File: src/rtl/hsi_mse_pkg.sv
// -----------------------------------------------------------------------------
// hsi_mse_pkg
// Shared constants and types for the HSI MSE engine.
//   HM_DATA_PER_WORD    default number of pixel elements per packed word
//   HM_MSE_PIPE_STAGES  depth of the |a-b| -> square -> accumulate pipeline
//   hsi_mse_lanes_state_t  run-control states of hsi_mse_lanes
// -----------------------------------------------------------------------------
package hsi_mse_pkg;

  localparam int HM_DATA_PER_WORD   = 2;
  localparam int HM_MSE_PIPE_STAGES = 3;

  typedef enum logic [2:0] {
    MSE_IDLE,
    MSE_ACCUM,
    MSE_DRAIN,
    MSE_DIVIDE,
    MSE_DONE
  } hsi_mse_lanes_state_t;

endpackage : hsi_mse_pkg

File: src/rtl/hsi_mse_seq_div.sv
// -----------------------------------------------------------------------------
// hsi_mse_seq_div
// Sequential restoring unsigned divider, one quotient bit per clock.
// A start_i pulse loads the operands; DIVIDEND_W cycles later done_o pulses
// for one cycle with the (truncated) quotient on quotient_o, held until the
// next start_i. The divisor must be nonzero.
// Ports:
//   clk, rst_n      clock, asynchronous active-low reset
//   clear_i         synchronous abort of a division in progress
//   start_i         load dividend_i / divisor_i and begin
//   dividend_i      DIVIDEND_W-bit numerator
//   divisor_i       DIVISOR_W-bit denominator
//   busy_o          iteration in progress
//   done_o          one-cycle pulse when the quotient is final
//   quotient_o      low QUOT_W bits of the quotient
// -----------------------------------------------------------------------------
module hsi_mse_seq_div #(
  parameter int DIVIDEND_W = 48,
  parameter int DIVISOR_W  = 10,
  parameter int QUOT_W     = 32
) (
  input  logic                  clk,
  input  logic                  rst_n,
  input  logic                  clear_i,
  input  logic                  start_i,
  input  logic [DIVIDEND_W-1:0] dividend_i,
  input  logic [DIVISOR_W-1:0]  divisor_i,
  output logic                  busy_o,
  output logic                  done_o,
  output logic [QUOT_W-1:0]     quotient_o
);

  localparam int CNT_W = $clog2(DIVIDEND_W + 1);

  // quot_q starts as the dividend and is shifted left each step; the freed
  // LSBs collect quotient bits while the MSBs feed the partial remainder.
  logic [DIVIDEND_W-1:0] quot_q;
  logic [DIVISOR_W-1:0]  rem_q;
  logic [DIVISOR_W-1:0]  dvs_q;
  logic [CNT_W-1:0]      cnt_q;
  logic                  busy_q;
  logic                  done_q;

  // Remainder before the shift is below the divisor, so one extra bit holds it.
  logic [DIVISOR_W:0]    rem_shift;
  logic                  fits;
  logic [DIVISOR_W-1:0]  rem_next;

  assign rem_shift = {rem_q, quot_q[DIVIDEND_W-1]};
  assign fits      = (rem_shift >= {1'b0, dvs_q});
  assign rem_next  = fits ? DIVISOR_W'(rem_shift - {1'b0, dvs_q})
                          : rem_shift[DIVISOR_W-1:0];

  // NOTE: sequential state is assigned with <= so every register samples
  // pre-edge values regardless of statement order.
  always_ff @(posedge clk or negedge rst_n) begin
    if (!rst_n) begin
      quot_q <= '0;
      rem_q  <= '0;
      dvs_q  <= '0;
      cnt_q  <= '0;
      busy_q <= 1'b0;
      done_q <= 1'b0;
    end else if (clear_i) begin
      quot_q <= '0;
      rem_q  <= '0;
      cnt_q  <= '0;
      busy_q <= 1'b0;
      done_q <= 1'b0;
    end else begin
      done_q <= 1'b0;
      if (start_i) begin
        quot_q <= dividend_i;
        rem_q  <= '0;
        dvs_q  <= divisor_i;
        cnt_q  <= '0;
        busy_q <= 1'b1;
      end else if (busy_q) begin
        quot_q <= {quot_q[DIVIDEND_W-2:0], fits};
        rem_q  <= rem_next;
        cnt_q  <= cnt_q + CNT_W'(1);
        if (cnt_q == CNT_W'(DIVIDEND_W - 1)) begin
          busy_q <= 1'b0;
          done_q <= 1'b1;
        end
      end
    end
  end

  assign busy_o     = busy_q;
  assign done_o     = done_q;
  assign quotient_o = quot_q[QUOT_W-1:0];

endmodule : hsi_mse_seq_div

File: src/rtl/hsi_mse_lanes.sv
// -----------------------------------------------------------------------------
// hsi_mse_lanes
// Multi-lane streaming MSE engine: floor(sum((a-b)^2) / vctr_len) over two
// packed vectors delivered LANES elements per word, with a saturating
// accumulator and a sequential divider (hsi_mse_seq_div).
// Optional feature macro: HM_MSE_MIN_TRACK_EN adds the running-minimum
// outputs min_mse / min_index / min_valid.
// Ports:
//   clk, rst_n         clock, asynchronous active-low reset
//   clear              synchronous abort/flush to IDLE, all outputs 0
//   start              begin a run (honoured in IDLE or DONE only)
//   vctr_len           element count, sampled at start
//   lib_index          library tag, sampled at start
//   in_valid/in_ready  word handshake; in_ready is high only in ACCUM
//   in_vctr1/in_vctr2  packed words, lane k = bits [k*DATA_WIDTH +: DATA_WIDTH]
//   mse_valid          result valid, held in DONE
//   mse_value          floor(acc / vctr_len)
//   mse_index          lib_index of the result
//   mse_overflow       accumulator saturated during this run
//   min_mse, min_index, min_valid   (HM_MSE_MIN_TRACK_EN only)
// -----------------------------------------------------------------------------
module hsi_mse_lanes
  import hsi_mse_pkg::*;
#(
  parameter int WORD_WIDTH     = 32,
  parameter int DATA_WIDTH     = 16,
  parameter int DATA_WIDTH_ACC = 48,
  parameter int LENGTH_BITS    = 10,
  parameter int LIB_BITS       = 8
) (
  input  logic                    clk,
  input  logic                    rst_n,
  input  logic                    clear,
  input  logic                    start,
  input  logic [LENGTH_BITS-1:0]  vctr_len,
  input  logic [LIB_BITS-1:0]     lib_index,
  input  logic                    in_valid,
  output logic                    in_ready,
  input  logic [WORD_WIDTH-1:0]   in_vctr1,
  input  logic [WORD_WIDTH-1:0]   in_vctr2,
  output logic                    mse_valid,
  output logic [2*DATA_WIDTH-1:0] mse_value,
  output logic [LIB_BITS-1:0]     mse_index,
  output logic                    mse_overflow
`ifdef HM_MSE_MIN_TRACK_EN
  ,
  output logic [2*DATA_WIDTH-1:0] min_mse,
  output logic [LIB_BITS-1:0]     min_index,
  output logic                    min_valid
`endif
);

  localparam int LANES = WORD_WIDTH / DATA_WIDTH;
  localparam int DW    = DATA_WIDTH;
  localparam int ACC   = DATA_WIDTH_ACC;
  localparam int LW    = LENGTH_BITS;
  localparam int SQ_W  = 2 * DW;
  localparam int SUM_W = SQ_W + $clog2(LANES);
  // One spare bit above the wider of acc / lane sum exposes the carry used
  // to detect saturation.
  localparam int ADD_W = ((ACC > SUM_W) ? ACC : SUM_W) + 1;
  localparam logic [ADD_W-1:0] ACC_MAX = {{(ADD_W - ACC){1'b0}}, {ACC{1'b1}}};

  hsi_mse_lanes_state_t state_q;

  logic [LW-1:0]       len_q;
  logic [LW-1:0]       num_words_q;
  logic [LW-1:0]       last_lanes_q;   // valid lanes in final word, 0 = all
  logic [LW-1:0]       wcnt_q;
  logic [LIB_BITS-1:0] idx_q;
  logic [1:0]          drain_cnt_q;

  logic                start_go;
  logic                accept;
  logic                last_word;
  logic [LW:0]         len_round;

  logic [LANES-1:0][DW-1:0]   s1_diff_d;
  logic [LANES-1:0][DW-1:0]   s1_diff_q;
  logic [LANES-1:0][SQ_W-1:0] s2_sq_q;
  logic                       s1_vld_q;
  logic                       s2_vld_q;
  logic [ADD_W-1:0]           lane_sum;
  logic [ADD_W-1:0]           acc_sum;
  logic [ACC-1:0]             acc_q;
  logic                       ovf_q;

  logic                div_start;
  logic                div_busy;
  logic                div_done;
  logic                div_finish;
  logic [SQ_W-1:0]     div_quot;

  logic                done_load;
  logic [SQ_W-1:0]     done_val;
  logic [LIB_BITS-1:0] done_idx;

  assign start_go   = start && ((state_q == MSE_IDLE) || (state_q == MSE_DONE));
  assign in_ready   = (state_q == MSE_ACCUM);
  assign accept     = in_valid && in_ready;
  assign last_word  = (wcnt_q == num_words_q - LW'(1));
  assign len_round  = {1'b0, vctr_len} + (LW + 1)'(LANES - 1);
  assign div_start  = (state_q == MSE_DRAIN) &&
                      (drain_cnt_q == 2'(HM_MSE_PIPE_STAGES - 1));
  assign div_finish = div_done && !div_busy;
  assign mse_overflow = ovf_q;

  // S1: per-lane absolute difference; lanes past the vector end in the last
  // word contribute nothing.
  // NOTE: every always_comb output gets a default first so no path can
  // leave it unassigned and infer a latch.
  always_comb begin
    s1_diff_d = '0;
    for (int k = 0; k < LANES; k++) begin
      s1_diff_d[k] = (in_vctr1[k*DW +: DW] > in_vctr2[k*DW +: DW])
                   ? in_vctr1[k*DW +: DW] - in_vctr2[k*DW +: DW]
                   : in_vctr2[k*DW +: DW] - in_vctr1[k*DW +: DW];
      if (last_word && (last_lanes_q != '0) && (LW'(k) >= last_lanes_q)) begin
        s1_diff_d[k] = '0;
      end
    end
  end

  // NOTE: the datapath stage registers carry no reset; the s*_vld_q bits
  // decide when their contents count, so reset fan-out stays on control only.
  always_ff @(posedge clk) begin
    s1_diff_q <= s1_diff_d;
    for (int k = 0; k < LANES; k++) begin
      s2_sq_q[k] <= SQ_W'(s1_diff_q[k]) * SQ_W'(s1_diff_q[k]);
    end
  end

  // S3: lane sum and saturating add.
  always_comb begin
    lane_sum = '0;
    for (int k = 0; k < LANES; k++) begin
      lane_sum = lane_sum + ADD_W'(s2_sq_q[k]);
    end
    acc_sum = ADD_W'(acc_q) + lane_sum;
  end

  always_ff @(posedge clk or negedge rst_n) begin
    if (!rst_n) begin
      s1_vld_q <= 1'b0;
      s2_vld_q <= 1'b0;
      acc_q    <= '0;
      ovf_q    <= 1'b0;
    end else if (clear) begin
      s1_vld_q <= 1'b0;
      s2_vld_q <= 1'b0;
      acc_q    <= '0;
      ovf_q    <= 1'b0;
    end else begin
      s1_vld_q <= accept;
      s2_vld_q <= s1_vld_q;
      if (start_go) begin
        acc_q <= '0;
        ovf_q <= 1'b0;
      end else if (s2_vld_q) begin
        if (acc_sum > ACC_MAX) begin
          acc_q <= '1;
          ovf_q <= 1'b1;
        end else begin
          acc_q <= acc_sum[ACC-1:0];
        end
      end
    end
  end

  hsi_mse_seq_div #(
    .DIVIDEND_W (ACC),
    .DIVISOR_W  (LW),
    .QUOT_W     (SQ_W)
  ) u_div (
    .clk        (clk),
    .rst_n      (rst_n),
    .clear_i    (clear),
    .start_i    (div_start),
    .dividend_i (acc_q),
    .divisor_i  (len_q),
    .busy_o     (div_busy),
    .done_o     (div_done),
    .quotient_o (div_quot)
  );

  // Result loaded on entry to DONE: zero-length runs skip the divider.
  always_comb begin
    done_load = 1'b0;
    done_val  = '0;
    done_idx  = idx_q;
    if (start_go && (vctr_len == '0)) begin
      done_load = 1'b1;
      done_idx  = lib_index;
    end else if ((state_q == MSE_DIVIDE) && div_finish) begin
      done_load = 1'b1;
      done_val  = div_quot;
    end
  end

  always_ff @(posedge clk or negedge rst_n) begin
    if (!rst_n) begin
      state_q      <= MSE_IDLE;
      len_q        <= '0;
      num_words_q  <= '0;
      last_lanes_q <= '0;
      wcnt_q       <= '0;
      idx_q        <= '0;
      drain_cnt_q  <= '0;
      mse_valid    <= 1'b0;
      mse_value    <= '0;
      mse_index    <= '0;
`ifdef HM_MSE_MIN_TRACK_EN
      min_mse      <= '0;
      min_index    <= '0;
      min_valid    <= 1'b0;
`endif
    end else if (clear) begin
      state_q      <= MSE_IDLE;
      len_q        <= '0;
      num_words_q  <= '0;
      last_lanes_q <= '0;
      wcnt_q       <= '0;
      idx_q        <= '0;
      drain_cnt_q  <= '0;
      mse_valid    <= 1'b0;
      mse_value    <= '0;
      mse_index    <= '0;
`ifdef HM_MSE_MIN_TRACK_EN
      min_mse      <= '0;
      min_index    <= '0;
      min_valid    <= 1'b0;
`endif
    end else begin
      case (state_q)
        MSE_IDLE, MSE_DONE: begin
          if (start) begin
            len_q        <= vctr_len;
            idx_q        <= lib_index;
            num_words_q  <= LW'(len_round / (LW + 1)'(LANES));
            last_lanes_q <= vctr_len % LW'(LANES);
            wcnt_q       <= '0;
            state_q      <= (vctr_len == '0) ? MSE_DONE : MSE_ACCUM;
          end
        end
        MSE_ACCUM: begin
          if (accept) begin
            wcnt_q <= wcnt_q + LW'(1);
            if (last_word) begin
              state_q     <= MSE_DRAIN;
              drain_cnt_q <= '0;
            end
          end
        end
        MSE_DRAIN: begin
          if (div_start) state_q <= MSE_DIVIDE;
          else           drain_cnt_q <= drain_cnt_q + 2'd1;
        end
        MSE_DIVIDE: begin
          if (div_finish) state_q <= MSE_DONE;
        end
        default: state_q <= MSE_IDLE;
      endcase

      if (start_go) mse_valid <= 1'b0;
      if (done_load) begin
        mse_valid <= 1'b1;
        mse_value <= done_val;
        mse_index <= done_idx;
`ifdef HM_MSE_MIN_TRACK_EN
        // Strict compare: an equal later result keeps the earlier entry.
        if (!min_valid || (done_val < min_mse)) begin
          min_mse   <= done_val;
          min_index <= done_idx;
          min_valid <= 1'b1;
        end
`endif
      end
    end
  end

endmodule : hsi_mse_lanes

File: config.mk
export PLATFORM = ihp-sg13g2
export DESIGN_NAME = hsi_mse_lanes
export DESIGN_NICKNAME = d
export VERILOG_FILES = /design/src/rtl/hsi_mse_pkg.sv /design/src/rtl/hsi_mse_seq_div.sv /design/src/rtl/hsi_mse_lanes.sv
export SDC_FILE = /design/constraint.sdc
export NUM_CORES = 2
export LEC_CHECK = 0
export BUFFER_PORTS_ARGS = -buffer_cell sg13g2_buf_1
export CAP_MARGIN = 5
export CORE_ASPECT_RATIO = 0.6
export CORE_UTILIZATION = 60
export DETAILED_ROUTE_END_ITERATION = 10
export GPL_ROUTABILITY_DRIVEN = 0
export GPL_TIMING_DRIVEN = 0
export PLACE_DENSITY = 0.81
export SETUP_SLACK_MARGIN = 0.5
export SLEW_MARGIN = 20
export SYNTH_ARGS = -nofsm -noshare
export SYNTH_HDL_FRONTEND = slang
export SYNTH_SLANG_ARGS = --single-unit
File: constraint.sdc
create_clock -name clk -period 3.11 [get_ports clk]
set_clock_uncertainty 0.05 [all_clocks]
set_input_delay 0.622 -clock clk [delete_from_list [all_inputs] [get_ports clk]]
set_output_delay 0.622 -clock clk [all_outputs]
set_load 0.1 [all_outputs]
==> impl_metrics.tcl <==
set metrics [dict create \
    fp.dieH_um 306.9 \
    drcViolationCount 0 \
    antenna_cells 0 \
    startpoint_type "register" \
    cts_sinks 305 \
    crit_path_start "s1_diff_q[21]" \
    setup_slack_ps -1247 \
    worstMarginPinSlew_ps 545.8 \
    overflow 0 \
    arrival_ps 4400 \
    yosys-top-cells-area "dfrbpq_1, xnor2_1, o21ai_1, a21oi_1, nand2_1" \
    worst_ep_required_time_ps 3150 \
    postCtsHoldBufs 0 \
    drive_gt1_share_pct 14.65 \
    drt_iter0_drc 5832 \
    htreeDepth 3 \
    vias 53750 \
    synth_area_leader_cell "dfrbpq_1" \
    fillers 4865 \
    synth_area_um2 73950 \
    cts_tree "done" \
    fp-row-count 71 \
    path_delay_family "simple AND/OR/NAND/NOR gates" \
    cp_num_cells 28 \
    yosys_warnings 1 \
    firstDrtPassIters 5 \
    status "finished, violations left" \
    wl_per_cell_um 29.57 \
    timing.critical_path.to_type "register" \
    synth_cell_types 40 \
    seqCellArea_um2 14980 \
    multi_input_area_um2 52170 \
    crit_path_end "s2_sq_q[60]" \
    reg2reg_slack_ps -1250 \
    worstReg2RegStart "s1_diff_q[21]" \
    pin_count 130 \
    synth_most_common_cell "nand2_1" \
    via_per_inst 6.793 \
    start_util_pct 60.87 \
    path_clk_slew_ps 30 \
    grt_max_degree 9 \
    report.final.slew_viol_count 0 \
    fp.coreArea_um2 121500 \
    syn2layout_area_growth_pct 27.97 \
    post-route-period-util_pct 140.1 \
    rsz0062_at_grt "yes" \
    final-setup-viol-count 91 \
    grt_pass1_wl_mm 310.7 \
    ys_ff_latch 305 \
    nNetsFinal 7999 \
    cts_made_buffers 48 \
    post-dp-hpwl_mm 154.8 \
    synth_common_cells "nand2_1, nor2_1, o21ai_1" \
    synth_top_area_share_pct 20.21 \
    cp_slowest_cell "xor2_1" \
    placed_cell_area_um2 78180 \
    grt_usage_pct 17.04 \
    cpPeakStageDelay_ps 290 \
    postSynthCellCount 6336 \
    relSlewSlack_pct 78.23 \
    fmax_ghz 0.2295 \
    violations "negative setup slack" \
    portBuffers 77 \
    clk_path_buf_depth 3 \
    hold_class "register to register" \
    cts_root_buffer "buf_16" \
    yosysSeqAreaShare_pct 20.21 \
    crit_type "register to register" \
    crit_top_cell "buf_1" \
    tap_cells 0 \
    crit_fanout 8 \
    avgSynthCellArea_um2 11.67 \
    grt_pass1_vias 46580 \
    drtAntennaViolNets 0 \
    ys.flop_type "dfrbpq_1" \
    drv_fanout 0 \
    clkLatencyLatePin_ps 290 \
    ff2ff_path_depth 28 \
    antenna_found_initial 0 \
    die_w_um 488.2 \
    totalWireLength_mm 234.0 \
    fin_area_um2 94630 \
    worstReg2RegEnd "s2_sq_q[60]" \
    fin_crit_ps 4357 \
    drv_cap 0 \
    final_hold_viol_count 0 \
    die_area_um2 149800 \
    crit_buf_inv 8 \
]
## timing repair
item	4_1_cts	5_1_grt
cloned	0	0
setup buffers	513	545
pin swaps	316	449
setup endpoints to repair	133	145
resized for setup	536	485
## placed cells by master, fill, tap and decap left out, types with 101 or more instances in the layout
| cell type | count |
|---|---|
| buf_8 | 170 |
| a21o_1 | 138 |
| buf_2 | 376 |
| nor2_1 | 615 |
| or2_1 | 101 |
| nor3_1 | 103 |
| nand3_1 | 147 |
| nand2b_1 | 159 |
| nor2b_1 | 149 |
| xnor2_1 | 569 |
| and2_1 | 146 |
| a22oi_1 | 179 |
| a21oi_1 | 494 |
| nand2_2 | 103 |
| o21ai_1 | 635 |
| inv_1 | 209 |
| a21oi_2 | 102 |
| xor2_1 | 260 |
| nand2_1 | 613 |
| buf_1 | 1491 |
| buf_16 | 136 |
| dfrbpq_1 | 284 |
## through the flow
step / hold slack [ps] / setup TNS (ps) / setup WS (ps) / utilization (%) / instances
floorplan: 145.5 / -563.1 / -143.0 / - / 6429
CTS: 249.1 / -45180 / -675.6 / 72.17 / 7368
global route: 217.1 / -75210 / -1324 / 77.89 / 7913
detailed placement: 242.1 / -100940 / -2245 / 64.35 / 6804
global placement: 235.2 / -623270 / -3003 / 62.57 / 6506
finish: 241.2 / -63260 / -1247 / 77.89 / 7913
## worst register-to-register path: cells and delay by family, from the launching register on
kind            cells  stage delay, ps
compound gates      7            1120
xor+xnor            3             630
buf+inv             8             820
flops               1             180
simple gates       10            1370
## worst min path at each step
stage,from,slack (ps),cells past startpoint,to
6_report,s1_diff_q[16],240,0,s2_sq_q[32]
3_5_place_dp,drain_cnt_q[1],240,1,drain_cnt_q[1]
4_1_cts,idx_q[7],250,2,idx_q[7]
3_3_place_gp,mse_valid,240,2,mse_valid
5_1_grt,s1_diff_q[16],220,0,s2_sq_q[32]
2_1_floorplan,s1_diff_q[0],150,0,s2_sq_q[0]
## cell type report
type,count,area share [%]
multi-input combinational,5038,55.14
sequential,305,15.83
timing repair buffer,1433,15.17
buffer,766,9.394
clock buffer,50,2.397
inverter,226,1.340
tie,94,0.7210
clock inverter,1,0.007670
## cells by family after synthesis
logic type | count (synthesis) | synth area share [%]
AOI/OAI and AO/OA | 1628 | 21.72
xor gates and xnor gates | 829 | 16.27
buffers and inverters | 992 | 11.31
DFF | 305 | 20.21
muxes | 101 | 2.505
other | 1 | 0.009816
and+or+nand+nor | 2480 | 27.97
## per-layer routing
layer | track usage, % | wire [um] | up-vias
Metal1 | - | - | 24210
Metal2 | 35.39 | 93790 | 24160
Metal3 | 30.57 | 103500 | 4882
Metal4 | 0.9996 | 29450 | 499
Metal5 | 1.392 | 7286 | -
## registers in the layout, indices dropped and copies added, names as in the netlist, 32 cells and up
| register | flops |
|---|---|
| s2_sq_q | 62 |
| s1_diff_q | 32 |
| acc_q | 48 |
| mse_value | 32 |
| u_div.quot_q | 48 |
Power is left out: the tool's default activity adds up to more than one toggle a clock period on the data nets, which glitch-free logic cannot reach.
